==> src/rtl/gmii_tx_arbiter.sv <==
// Round-robin GMII transmit scheduler for two MAC-side frame sources.
// Adds preamble/SFD, forwards payload, aborts on underrun/oversize and enforces the inter-packet gap.
module gmii_tx_arbiter #(
  parameter int PREAMBLE_LEN = 7,
  parameter int IPG_LEN      = 12,
  parameter int MAX_FRAME    = 1518
) (
  input  logic       GTX_CLK,
  input  logic       RESET,
  input  logic       req_a,
  input  logic [7:0] data_a,
  input  logic       valid_a,
  input  logic       last_a,
  output logic       ready_a,
  output logic       grant_a,
  input  logic       req_b,
  input  logic [7:0] data_b,
  input  logic       valid_b,
  input  logic       last_b,
  output logic       ready_b,
  output logic       grant_b,
  output logic       TX_EN,
  output logic       TX_ER,
  output logic [7:0] tx_octet,
  output logic       busy,
  output logic [2:0] dbg_state
);

  localparam int CW   = $clog2(MAX_FRAME + 1);
  localparam int TMAX = (PREAMBLE_LEN > IPG_LEN) ? PREAMBLE_LEN : IPG_LEN;
  localparam int TW   = $clog2(TMAX + 1);

  typedef enum logic [2:0] {
    S_IDLE     = 3'd0,
    S_PREAMBLE = 3'd1,
    S_SFD      = 3'd2,
    S_DATA     = 3'd3,
    S_ERR      = 3'd4,
    S_IPG      = 3'd5
  } state_t;

  state_t          state_q, state_d;
  logic            tx_en_q, tx_en_d;
  logic            tx_er_q, tx_er_d;
  logic [7:0]      tx_octet_q, tx_octet_d;
  logic            grant_a_q, grant_a_d;
  logic            grant_b_q, grant_b_d;
  logic [CW-1:0]   cnt_q, cnt_d;
  logic [TW-1:0]   tmr_q, tmr_d;
  logic            prio_b_q, prio_b_d;

  logic            accept_phase;
  logic [7:0]      sel_data;
  logic            sel_valid;
  logic            sel_last;
  logic            win_b;
  logic            enter_ipg;
  logic [TW-1:0]   low_seen;

  // Handshake: an octet moves when ready_x and valid_x are both high at a rising edge;
  // ready_x depends only on registered state, never on valid_x.
  assign accept_phase = (state_q == S_SFD) || (state_q == S_DATA);
  assign ready_a      = grant_a_q & accept_phase;
  assign ready_b      = grant_b_q & accept_phase;

  assign sel_data  = grant_a_q ? data_a  : data_b;
  assign sel_valid = grant_a_q ? valid_a : valid_b;
  assign sel_last  = grant_a_q ? last_a  : last_b;

  // The low-cycle count only advances on cycles where TX_EN is already low, so the gap is the same
  // whether IPG is entered behind the last payload octet or behind the error cycle.
  assign low_seen = tmr_q + (tx_en_q ? TW'(0) : TW'(1));

  always_comb begin
    state_d    = state_q;
    tx_en_d    = tx_en_q;
    tx_er_d    = tx_er_q;
    tx_octet_d = tx_octet_q;
    grant_a_d  = grant_a_q;
    grant_b_d  = grant_b_q;
    cnt_d      = cnt_q;
    tmr_d      = tmr_q;
    prio_b_d   = prio_b_q;
    win_b      = 1'b0;
    enter_ipg  = 1'b0;

    case (state_q)
      S_IDLE: begin
        tx_en_d    = 1'b0;
        tx_er_d    = 1'b0;
        tx_octet_d = 8'h00;
        if (req_a || req_b) begin
          win_b      = req_b && (!req_a || prio_b_q);
          grant_a_d  = !win_b;
          grant_b_d  = win_b;
          tx_en_d    = 1'b1;
          tx_octet_d = 8'h55;
          tmr_d      = TW'(1);
          state_d    = S_PREAMBLE;
        end
      end
      S_PREAMBLE: begin
        if (tmr_q == TW'(PREAMBLE_LEN)) begin
          tx_octet_d = 8'hD5;
          tmr_d      = '0;
          state_d    = S_SFD;
        end else begin
          tx_octet_d = 8'h55;
          tmr_d      = tmr_q + TW'(1);
        end
      end
      S_SFD, S_DATA: begin
        if (sel_valid) begin
          tx_en_d    = 1'b1;
          tx_octet_d = sel_data;
          cnt_d      = cnt_q + CW'(1);
          if (sel_last) begin
            enter_ipg = 1'b1;
          end else if (cnt_q == CW'(MAX_FRAME - 1)) begin
            state_d = S_ERR;
          end else begin
            state_d = S_DATA;
          end
        end else begin
          tx_en_d    = 1'b1;
          tx_er_d    = 1'b1;
          tx_octet_d = 8'h00;
          state_d    = S_ERR;
        end
      end
      S_ERR: begin
        // After an oversize octet the error symbol is still pending; after an underrun it is already on the wire.
        if (tx_er_q) begin
          tx_en_d    = 1'b0;
          tx_er_d    = 1'b0;
          tx_octet_d = 8'h00;
          enter_ipg  = 1'b1;
        end else begin
          tx_en_d    = 1'b1;
          tx_er_d    = 1'b1;
          tx_octet_d = 8'h00;
        end
      end
      S_IPG: begin
        tx_en_d    = 1'b0;
        tx_er_d    = 1'b0;
        tx_octet_d = 8'h00;
        if (low_seen == TW'(IPG_LEN - 1)) begin
          tmr_d   = '0;
          state_d = S_IDLE;
        end else begin
          tmr_d = low_seen;
        end
      end
      default: state_d = S_IDLE;
    endcase

    if (enter_ipg) begin
      state_d   = S_IPG;
      grant_a_d = 1'b0;
      grant_b_d = 1'b0;
      cnt_d     = '0;
      tmr_d     = '0;
      prio_b_d  = grant_a_q;
    end
  end

  always_ff @(posedge GTX_CLK) begin
    if (RESET) begin
      state_q    <= S_IDLE;
      tx_en_q    <= 1'b0;
      tx_er_q    <= 1'b0;
      tx_octet_q <= 8'h00;
      grant_a_q  <= 1'b0;
      grant_b_q  <= 1'b0;
      cnt_q      <= '0;
      tmr_q      <= '0;
      prio_b_q   <= 1'b0;
    end else begin
      state_q    <= state_d;
      tx_en_q    <= tx_en_d;
      tx_er_q    <= tx_er_d;
      tx_octet_q <= tx_octet_d;
      grant_a_q  <= grant_a_d;
      grant_b_q  <= grant_b_d;
      cnt_q      <= cnt_d;
      tmr_q      <= tmr_d;
      prio_b_q   <= prio_b_d;
    end
  end

  assign TX_EN     = tx_en_q;
  assign TX_ER     = tx_er_q;
  assign tx_octet  = tx_octet_q;
  assign grant_a   = grant_a_q;
  assign grant_b   = grant_b_q;
  assign busy      = (state_q != S_IDLE);
  assign dbg_state = state_q;

endmodule

==> config.mk <==
export PLATFORM = ihp-sg13g2
export DESIGN_NAME = gmii_tx_arbiter
export DESIGN_NICKNAME = d
export VERILOG_FILES = /design/src/rtl/gmii_tx_arbiter.sv
export SDC_FILE = /design/constraint.sdc
export NUM_CORES = 1
export LEC_CHECK = 0
export ABC_CLOCK_PERIOD_IN_PS = 1750
export BUFFER_PORTS_ARGS = -buffer_cell sg13g2_buf_2
export CORE_MARGIN = 30
export CORE_UTILIZATION = 40
export CTS_CLUSTER_SIZE = 8
export DETAILED_ROUTE_END_ITERATION = 12
export SYNTH_ARGS = -nofsm -noshare
export SYNTH_HDL_FRONTEND = slang
export SYNTH_SLANG_ARGS = --single-unit
==> constraint.sdc <==
create_clock -name GTX_CLK -period 1.75 [get_ports GTX_CLK]
set_clock_uncertainty 0.1 [all_clocks]
set_input_delay 0.2625 -clock GTX_CLK [delete_from_list [all_inputs] [get_ports GTX_CLK]]
set_output_delay 0.2625 -clock GTX_CLK [all_outputs]
set_load 0.01 [all_outputs]
# After elaboration in Yosys (flattened, before gate mapping)
# Cells that the tools add are included.
totals:
  elab_cells: 85
  out_inout_bits: 18
  regBits: 31
classes:
  mux: 29
  eq_ne: 18
  bitwise_logic: 3
  n_addsub: 3
  reduce_logical: 22
ops:
  columns: ["op", "count"]
  rows:
  - ["one-hot mux 8 bit (4 select lines)", 1]
  - ["two-way mux 8 bit", 3]
  - ["two-way mux 3 bit", 7]
  - ["one-hot mux 3 bit (5 select lines)", 1]
  - ["two-way mux 4 bit", 3]
  - ["inequality test 3 bit (second input constant)", 4]
  - ["one-hot mux 4 bit (3 select lines)", 1]
  - ["adder 11 x 1 -> 11 bit (second input constant)", 1]
  - ["== test 11 bit (second input constant)", 1]
  - ["inequality test 2 bit (second input constant)", 5]
  - ["AND reduction 5 bit", 2]
  - ["two-way mux 1 bit", 9]
  - ["nonzero test 3 bit", 3]
  - ["AND reduction 2 bit", 4]
  - ["nonzero test 4 bit", 2]
  - ["OR reduction 2 bit", 4]
  - ["two-way mux 7 bit", 1]
  - ["== test 3 x 2 -> 1 bit (second input constant)", 2]
  - ["== test 3 bit (second input constant)", 2]
  - ["adder 4 x 1 -> 4 bit", 1]
  - ["adder 4 x 1 -> 4 bit (second input constant)", 1]
  - ["== test 4 x 3 -> 1 bit (second input constant)", 1]
  - ["== test 4 bit (second input constant)", 1]
  - ["inequality test 4 bit (second input constant)", 1]
  - ["other kinds (10)", 14]

# Logic depth before layout (Yosys ltp)
# Gate-level depths: netlist of run 1.
logic_depth:
  word_depth: 6
  ltp_mapped: 8
  depth_no_buf: 5

# Worst setup path before layout of run 1
# OpenSTA, ideal clock, no wires.
synth_path:
  kind: "register to register"
  start: "reg state_q[1], in the netlist dbg_state[1]"
  end: "reg cnt_q[10]"
  setup_ns: 0.119
  path_stages_with_launch: 7
  n_path_buf: 1
  required_time_ns: 1.531
  period_less_slack_ns: 1.210
  setup_slack_ns: 0.540
  arrival_ns: 0.991
  cell_sequence: "dfrbpq_1 -> buf_8 -> nor2b_2 -> nand4_1 -> nor3_1 -> xnor2_1 -> nor2_1"
synth_via:
  elab_chain_len: 4
  word_cells_on_any_way: 7
  cone_classes: "3 x eq/ne; 1 x mux; 3 x reduce/logical"
synth_lines:
  columns: ["item", "line_no", "text"]
  rows:
  - ["start, declared", "42", "state_t state_q, state_d;"]
  - ["start signal, assigned", "180", "state_q <= state_d;"]
  - ["== test 3 x 2 -> 1 bit", "87", "case (state_q)"]
  - ["OR reduction 2 bit", "87", null]
  - ["one-hot mux 1 bit (2 select lines)", "87", null]
  - ["OR reduction 2 bit (no line)", null, null]
  - ["end signal, assigned", "186", "cnt_q <= cnt_d;"]
  - ["end, declared", "48", "logic [CW-1:0] cnt_q, cnt_d;"]
# Several ways; a longest one is shown, not always the timed one.
# A chain may end at the register's enable or synchronous reset.

# Final worst setup path of run 1
layout_path:
  start: "reg grant_a_q, in the netlist grant_a"
  end: "reg cnt_q[6]"
layout_via:
  elab_chain_len: 5
  word_cells_on_any_way: 7
  cone_classes: "5 x mux; 2 x reduce/logical"
layout_lines:
  columns: ["item", "line_no", "text"]
  rows:
  - ["start, declared", "46", "logic grant_a_q, grant_a_d;"]
  - ["start signal, assigned", "184", "grant_a_q <= grant_a_d;"]
  - ["two-way mux 1 bit", "68", "assign sel_last = grant_a_q ? last_a : last_b;"]
  - ["two-way mux 1 bit", "117", "if (sel_last) begin"]
  - ["two-way mux 1 bit", "113", "if (sel_valid) begin"]
  - ["one-hot mux 1 bit (2 select lines)", "87", null]
  - ["OR reduction 2 bit (no line)", null, null]
# Several ways; a longest one is shown, not always the timed one.

==> flow_summary.yaml, run 1 <==
power:
  clockPowerShare: 0.160
  p_leak_nw: 277.5
  seqPwrFrac: 0.538
  swShare: 0.2745
  p_switching_mw: 0.6091
  ir_drop_v: 0.004885
  p_int_mw: 1.610
  pwr-share-comb: 0.302
  fin_total_pwr_mw: 2.219
  pwr_density_cell_mw_per_mm2: 553.9
layout:
  design_area_mm2: 0.004006
  syn_to_final_growth_pct: 20.33
  fin_cells: 295
  antenna_cells: 0
  finalNetCount: 320
  layout-drive-gt1-share: 0.1729
global_route:
  grt_pass1_vias: 1701
  grtUsageTotal: 0.04103
  antenna_found_initial: 0
  grt_max_degree: 9
  globalRouteOverflowTotal: 0
  grt_pass1_wl_um: 10510
critical_path:
  cp_top_family: "simple AND/OR/NAND/NOR gates"
  criticalPathCategory: "flip-flop to flip-flop"
  ff2ff_path_depth: 6
  cpPeakStageDelay_ps: 240
  worstPathRequired_ps: 1750
  cp-end-kind: "flip-flop"
  worst-path-buf-inv: 1
  cp.depth: 6
  critPathLaunchType: "flip-flop"
  slowest_stage: "dfrbpq_1"
  crit_fanout: 7
  path_cells: "mux2_1 > nand3_1 > o21ai_1 > or2_1 > buf_1 > nor2_1"
  arrival_ps: 1420
timing:
  rsz0062_at_grt: "false"
  tns_ps: 0
  fin_crit_sh: 0.8096
  period_minus_slack_ps: 1417
  finalHoldWorstSlack_ps: 105.1
  drv_slew: 0
  slew_headroom: 0.8870
  drv_fanout: 0
  final-setup-viol-count: 0
  hold_violations: 0
  max_freq_mhz: 705.8
  worst_slew_pin_slew_ps: 283.3
logic_synthesis:
  syn_inst: 213
  ys_warn_count: 1
  ys_ff_latch: 31
  synth-main-ff-cell: "dfrbpq_1"
  yosysSeqAreaShare: 0.4562
  synth.distinct_cells: 28
  syn_area_mm2: 0.003329
  syn_area_per_cell_um2: 15.63
place:
  port_buffers: 41
  place_inst: 285
  dp_hpwl_um: 5361
  dpl_cell_area_mm2: 0.003870
  routabilityCongestion: 0.5059
floorplanning:
  die_area_mm2: 0.02287
  die_w_um: 151.2
  core_area_mm2: 0.008230
  tap_cells: 0
  ios: 42
  initial_utilization: 0.4045
  row_count: 24
  chipHeight_um: 151.2
route:
  post-route-drc-count: 0
  vias_per_cell: 5.366
  avgRoutedWirePerCell_um: 22.51
  drt_iter0_markers: 68
  ant_nets: 0
  dr_total_vias: 1583
  drt-total-wl_um: 6639
  firstDrtPassIters: 4
clock_network:
  cts_resized: 0
  cts-htree-levels: 3
  cts_hold_buf: 0
  cts_inserted_buffers: 9
  cts-root-buf: "buf_4"
  clock_sinks: 31
  cts_tree: "built"
  insertion_delay_ps: 220
  clkTransAtPathRegs_ps: 40
  cts_max_path_buffers: 2
  cts_setup_buffers: 0
min_path:
  hold_path.class: "primary input to flip-flop"
  min_path_cells: 2
run_status:
  outcome: "completed"
flow_run:
  drv_cap: 0
[power by group through the flow]
stage / Clock, mW / Combinational, mW / Sequential, mW
4_1_cts: 0.372 / 0.678 / 1.19
2_1_floorplan: 0 / 0.477 / 1.21
3_3_place_gp: 0 / 0.674 / 1.20
3_5_place_dp: 0 / 0.675 / 1.21
6_report: 0.355 / 0.671 / 1.19
5_1_grt: 0.400 / 0.749 / 1.21
[cells by family after synthesis]
| logic type | after synthesis | share of synthesized area |
|---|---|---|
| flops | 31 | 0.4562 |
| simple gates | 90 | 0.2322 |
| other cells | 1 | 0.002180 |
| buf+inv | 27 | 0.06649 |
| compound gates | 40 | 0.1264 |
| xor+xnor | 13 | 0.05668 |
| mux | 11 | 0.05995 |
[Yosys cell counts, drive strengths merged, types with 2 or more instances]
library cell  number  area, µm²
and3               2      25.40
dfrbpq            31       1519
nor2b              7      67.13
mux2              11      199.6
nand2b             4      36.29
buf               10      128.8
o21ai             11      99.79
inv               17      92.53
xnor2             10      145.2
nand4              3      32.66
a221oi             8      116.1
xor2               3      43.55
nand2             17      123.4
and4               2      29.03
a21oi             14      127.0
and2              11      99.79
nand3              7      63.50
or2                5      45.36
nor3               5      45.36
nor2              25      181.4
a22oi              6      65.09
[layer usage]
metal | track usage | vias up | wire length [µm]
Metal1 | - | 883 | -
Metal2 | 0.1092 | 686 | 3940
Metal3 | 0.06055 | 14 | 2654
Metal4 | 0 | 0 | 44
Metal5 | 0 | - | 0
[final timing paths]
kind                            start                  endpoint  slack, ps
max              grant_a$_SDFFE_PP0P_     cnt_q[6]$_SDFFE_PP0P_        330
min                             RESET  tx_octet[7]$_SDFFE_PP0P_        110
max reg2reg      grant_a$_SDFFE_PP0P_     cnt_q[6]$_SDFFE_PP0P_        330
min reg2reg  tx_octet[4]$_SDFFE_PP0P_  tx_octet[4]$_SDFFE_PP0P_        200
[layout make-up]
cell class,instances,area (µm²)
Fill cell,509,4224
Multi-Input combinational cell,154,1582
Sequential cell,31,1519
Timing Repair Buffer,52,451.8
Tie cell,31,225.0
Clock buffer,9,130.6
Inverter,17,92.53
Clock inverter,1,5.443
[flip-flops by register name (all words and copies together) (netlist names)]
name       flops
TX_EN          1
cnt_q         11
tmr_q          4
tx_octet       8
prio_b_q       1
grant_b        1
grant_a        1
TX_ER          1
dbg_state      3
[placed cells by master, fill, tap and decap left out, types with 8 or more instances in the layout]
cell,instances
a21oi_1,14
a221oi_1,8
and2_1,11
buf_1,11
buf_2,41
buf_4,9
dfrbpq_1,31
inv_1,18
mux2_1,11
nand2_1,17
nor2_1,25
o21ai_1,11
tiehi,31
xnor2_1,10
[metrics by stage]
stage	util	worst slack, ps
floorplan	-	539.8
global placement	0.4702	288.4
detailed placement	0.4702	300.8
CTS	0.4868	311.2
global route	0.4868	185.8
finish	0.4868	333.2
No activity file was read; power rests on OpenSTA's default activity.
==> run 2: changes to the inputs <==
- ABC_CLOCK_PERIOD_IN_PS: 1750 -> 1400
- clock period: 1.75 -> 1.4 ns (I/O delays scaled with it)
==> flow_summary.yaml, run 2 (synthesis gave the netlist of run 1 again) <==
run_status:
  outcome: "completed"
min_path:
  hold_path.class: "primary input to flip-flop"
  min_path_cells: 2
  hold_end: "tx_octet[7]$_SDFFE_PP0P_"
  min-delay-start: "RESET"
power:
  pwr_density_cell_mw_per_mm2: 688.1
  ir_drop_v: 0.01001
  fin_total_pwr_mw: 2.799
  p_leak_nw: 269.9
timing:
  final-setup-viol-count: 0
  fin_crit_sh: 0.9562
  worst_slew_pin_slew_ps: 257.4
  max_freq_mhz: 747.0
  slew_headroom: 0.8973
  drv_slew: 0
  period_minus_slack_ps: 1339
  tns_ps: 0
  hold_violations: 0
  drv_fanout: 0
  rsz0062_at_grt: "false"
floorplanning:
  die_w_um: 151.2
  core_area_mm2: 0.008230
  initial_utilization: 0.4045
  tap_cells: 0
  die_area_mm2: 0.02287
  ios: 42
  chipHeight_um: 151.2
  row_count: 24
layout:
  final_cell_mix: "43 x buf_2, 31 x dfrbpq_1, 31 x tiehi"
  final_common_cell: "buf_2"
  syn_to_final_growth_pct: 22.18
  antenna_cells: 0
  regMostFlops: "cnt_q"
  largest_reg_flops: 11
  layout-drive-gt1-share: 0.1749
  final.fill_count: 523
  finalNetCount: 328
critical_path:
  rr_endpoint: "dbg_state[2]$_SDFFE_PP0P_"
  crit_fanout: 7
  slowest_stage: "dfrbpq_1"
  cp_top_family: "simple AND/OR/NAND/NOR gates"
  critPathLaunchType: "flip-flop"
  ff2ff_path_depth: 6
  cp-end-kind: "flip-flop"
  cpPeakStageDelay_ps: 250
  worst-path-buf-inv: 1
  criticalPathCategory: "flip-flop to flip-flop"
  cpMostUsedCell: "a221oi_1"
  arrival_ps: 1320
  r2r_setup_slack_ps: 60
  worstPathRequired_ps: 1380
  r2r_start: "dbg_state[2]$_SDFFE_PP0P_"
  path_cells: "buf_1 > nor2_1 > and2_1 > a221oi_1 > and3_1 > a221oi_1"
clock_network:
  clkTransAtPathRegs_ps: 40
  cts_max_path_buffers: 2
  cts-root-buf: "buf_4"
  insertion_delay_ps: 220
  clock_sinks: 31
  cts_tree: "built"
  cts-htree-levels: 3
  cts_inserted_buffers: 9
  cts_resized: 0
global_route:
  antenna_found_initial: 0
  grt_pass1_vias: 1700
  globalRouteOverflowTotal: 0
  grtUsageTotal: 0.04133
  grt_max_degree: 9
  grt_pass1_wl_um: 10770
place:
  port_buffers: 41
  dp_hpwl_um: 5556
  routabilityCongestion: 0.4980
route:
  drt_iter0_markers: 66
  vias_per_cell: 5.330
  ant_nets: 0
  dr_total_vias: 1615
  firstDrtPassIters: 4
  post-route-drc-count: 0
  drt-total-wl_um: 6727
  avgRoutedWirePerCell_um: 22.20
flow_run:
  drv_cap: 0
==> run 2: cell count changes in the layout (fill, tap and decap cells not counted) <==
cell	before	now
buf_1	11	17
buf_2	41	43
==> run 2: repair_timing <==
action / in CTS / in global routing
setup buffers: 0 / 3
setup endpoints to repair: 0 / 8
hold buffers: 0 / 0
==> run 2: worst max path at each step <==
stage	start	endpoint	depth (start not counted)
floorplan	dbg_state[1]$_SDFFE_PP0P_	cnt_q[10]$_SDFFE_PP0P_	6
global placement	dbg_state[2]$_SDFFE_PP0P_	dbg_state[2]$_SDFFE_PP0P_	6
detailed placement	valid_a	cnt_q[0]$_SDFFE_PP0P_	7
CTS	dbg_state[2]$_SDFFE_PP0P_	dbg_state[2]$_SDFFE_PP0P_	6
global route	dbg_state[2]$_SDFFE_PP0P_	dbg_state[2]$_SDFFE_PP0P_	6
finish	dbg_state[2]$_SDFFE_PP0P_	dbg_state[2]$_SDFFE_PP0P_	6
==> run 2: area by class of cell <==
type	instances	area, µm²	share of cell area
tie cells	31	225.0	0.05531
clock inverters	1	5.443	0.001338
inverters	17	92.53	0.02275
repair buffers	60	513.5	0.1262
multi-input cells	154	1582	0.3889
flip-flops and latches	31	1519	0.3733
clock buffers	9	130.6	0.03211
==> run 2: worst reg2reg max path, delay by kind of cell, from the launching register on <==
| family | cells | stage delay [ps] |
|---|---|---|
| AOI/OAI and AO/OA | 2 | 310 |
| and+or+nand+nor | 3 | 380 |
| buffers and inverters | 1 | 170 |
| DFF | 1 | 250 |
==> run 2: through the flow <==
step	util	hold WS, ps	setup WS (ps)	instance area, µm²	cells
floorplan	-	165.8	189.8	3547	243
global placement	0.4751	193.6	77.23	3910	290
detailed placement	0.4751	197.9	95.34	3910	290
CTS	0.4916	65.03	87.89	4046	300
global route	0.4943	61.15	0.3246	4068	303
finish	0.4943	67.84	61.29	4068	303
==> run 2: routing by layer <==
metal   global-route usage  vias up  routed length, µm
Metal2              0.1092      709               3924
Metal4                   0        0                 35
Metal5                   0        -                  0
Metal3             0.06160       12               2767
Metal1                   -      894                  -
==> run 2: power breakdown <==
group          total [mW]  internal [mW]  switching (mW)
combinational       0.869          0.393           0.475
sequential           1.49           1.40          0.0943
clock               0.438          0.236           0.201
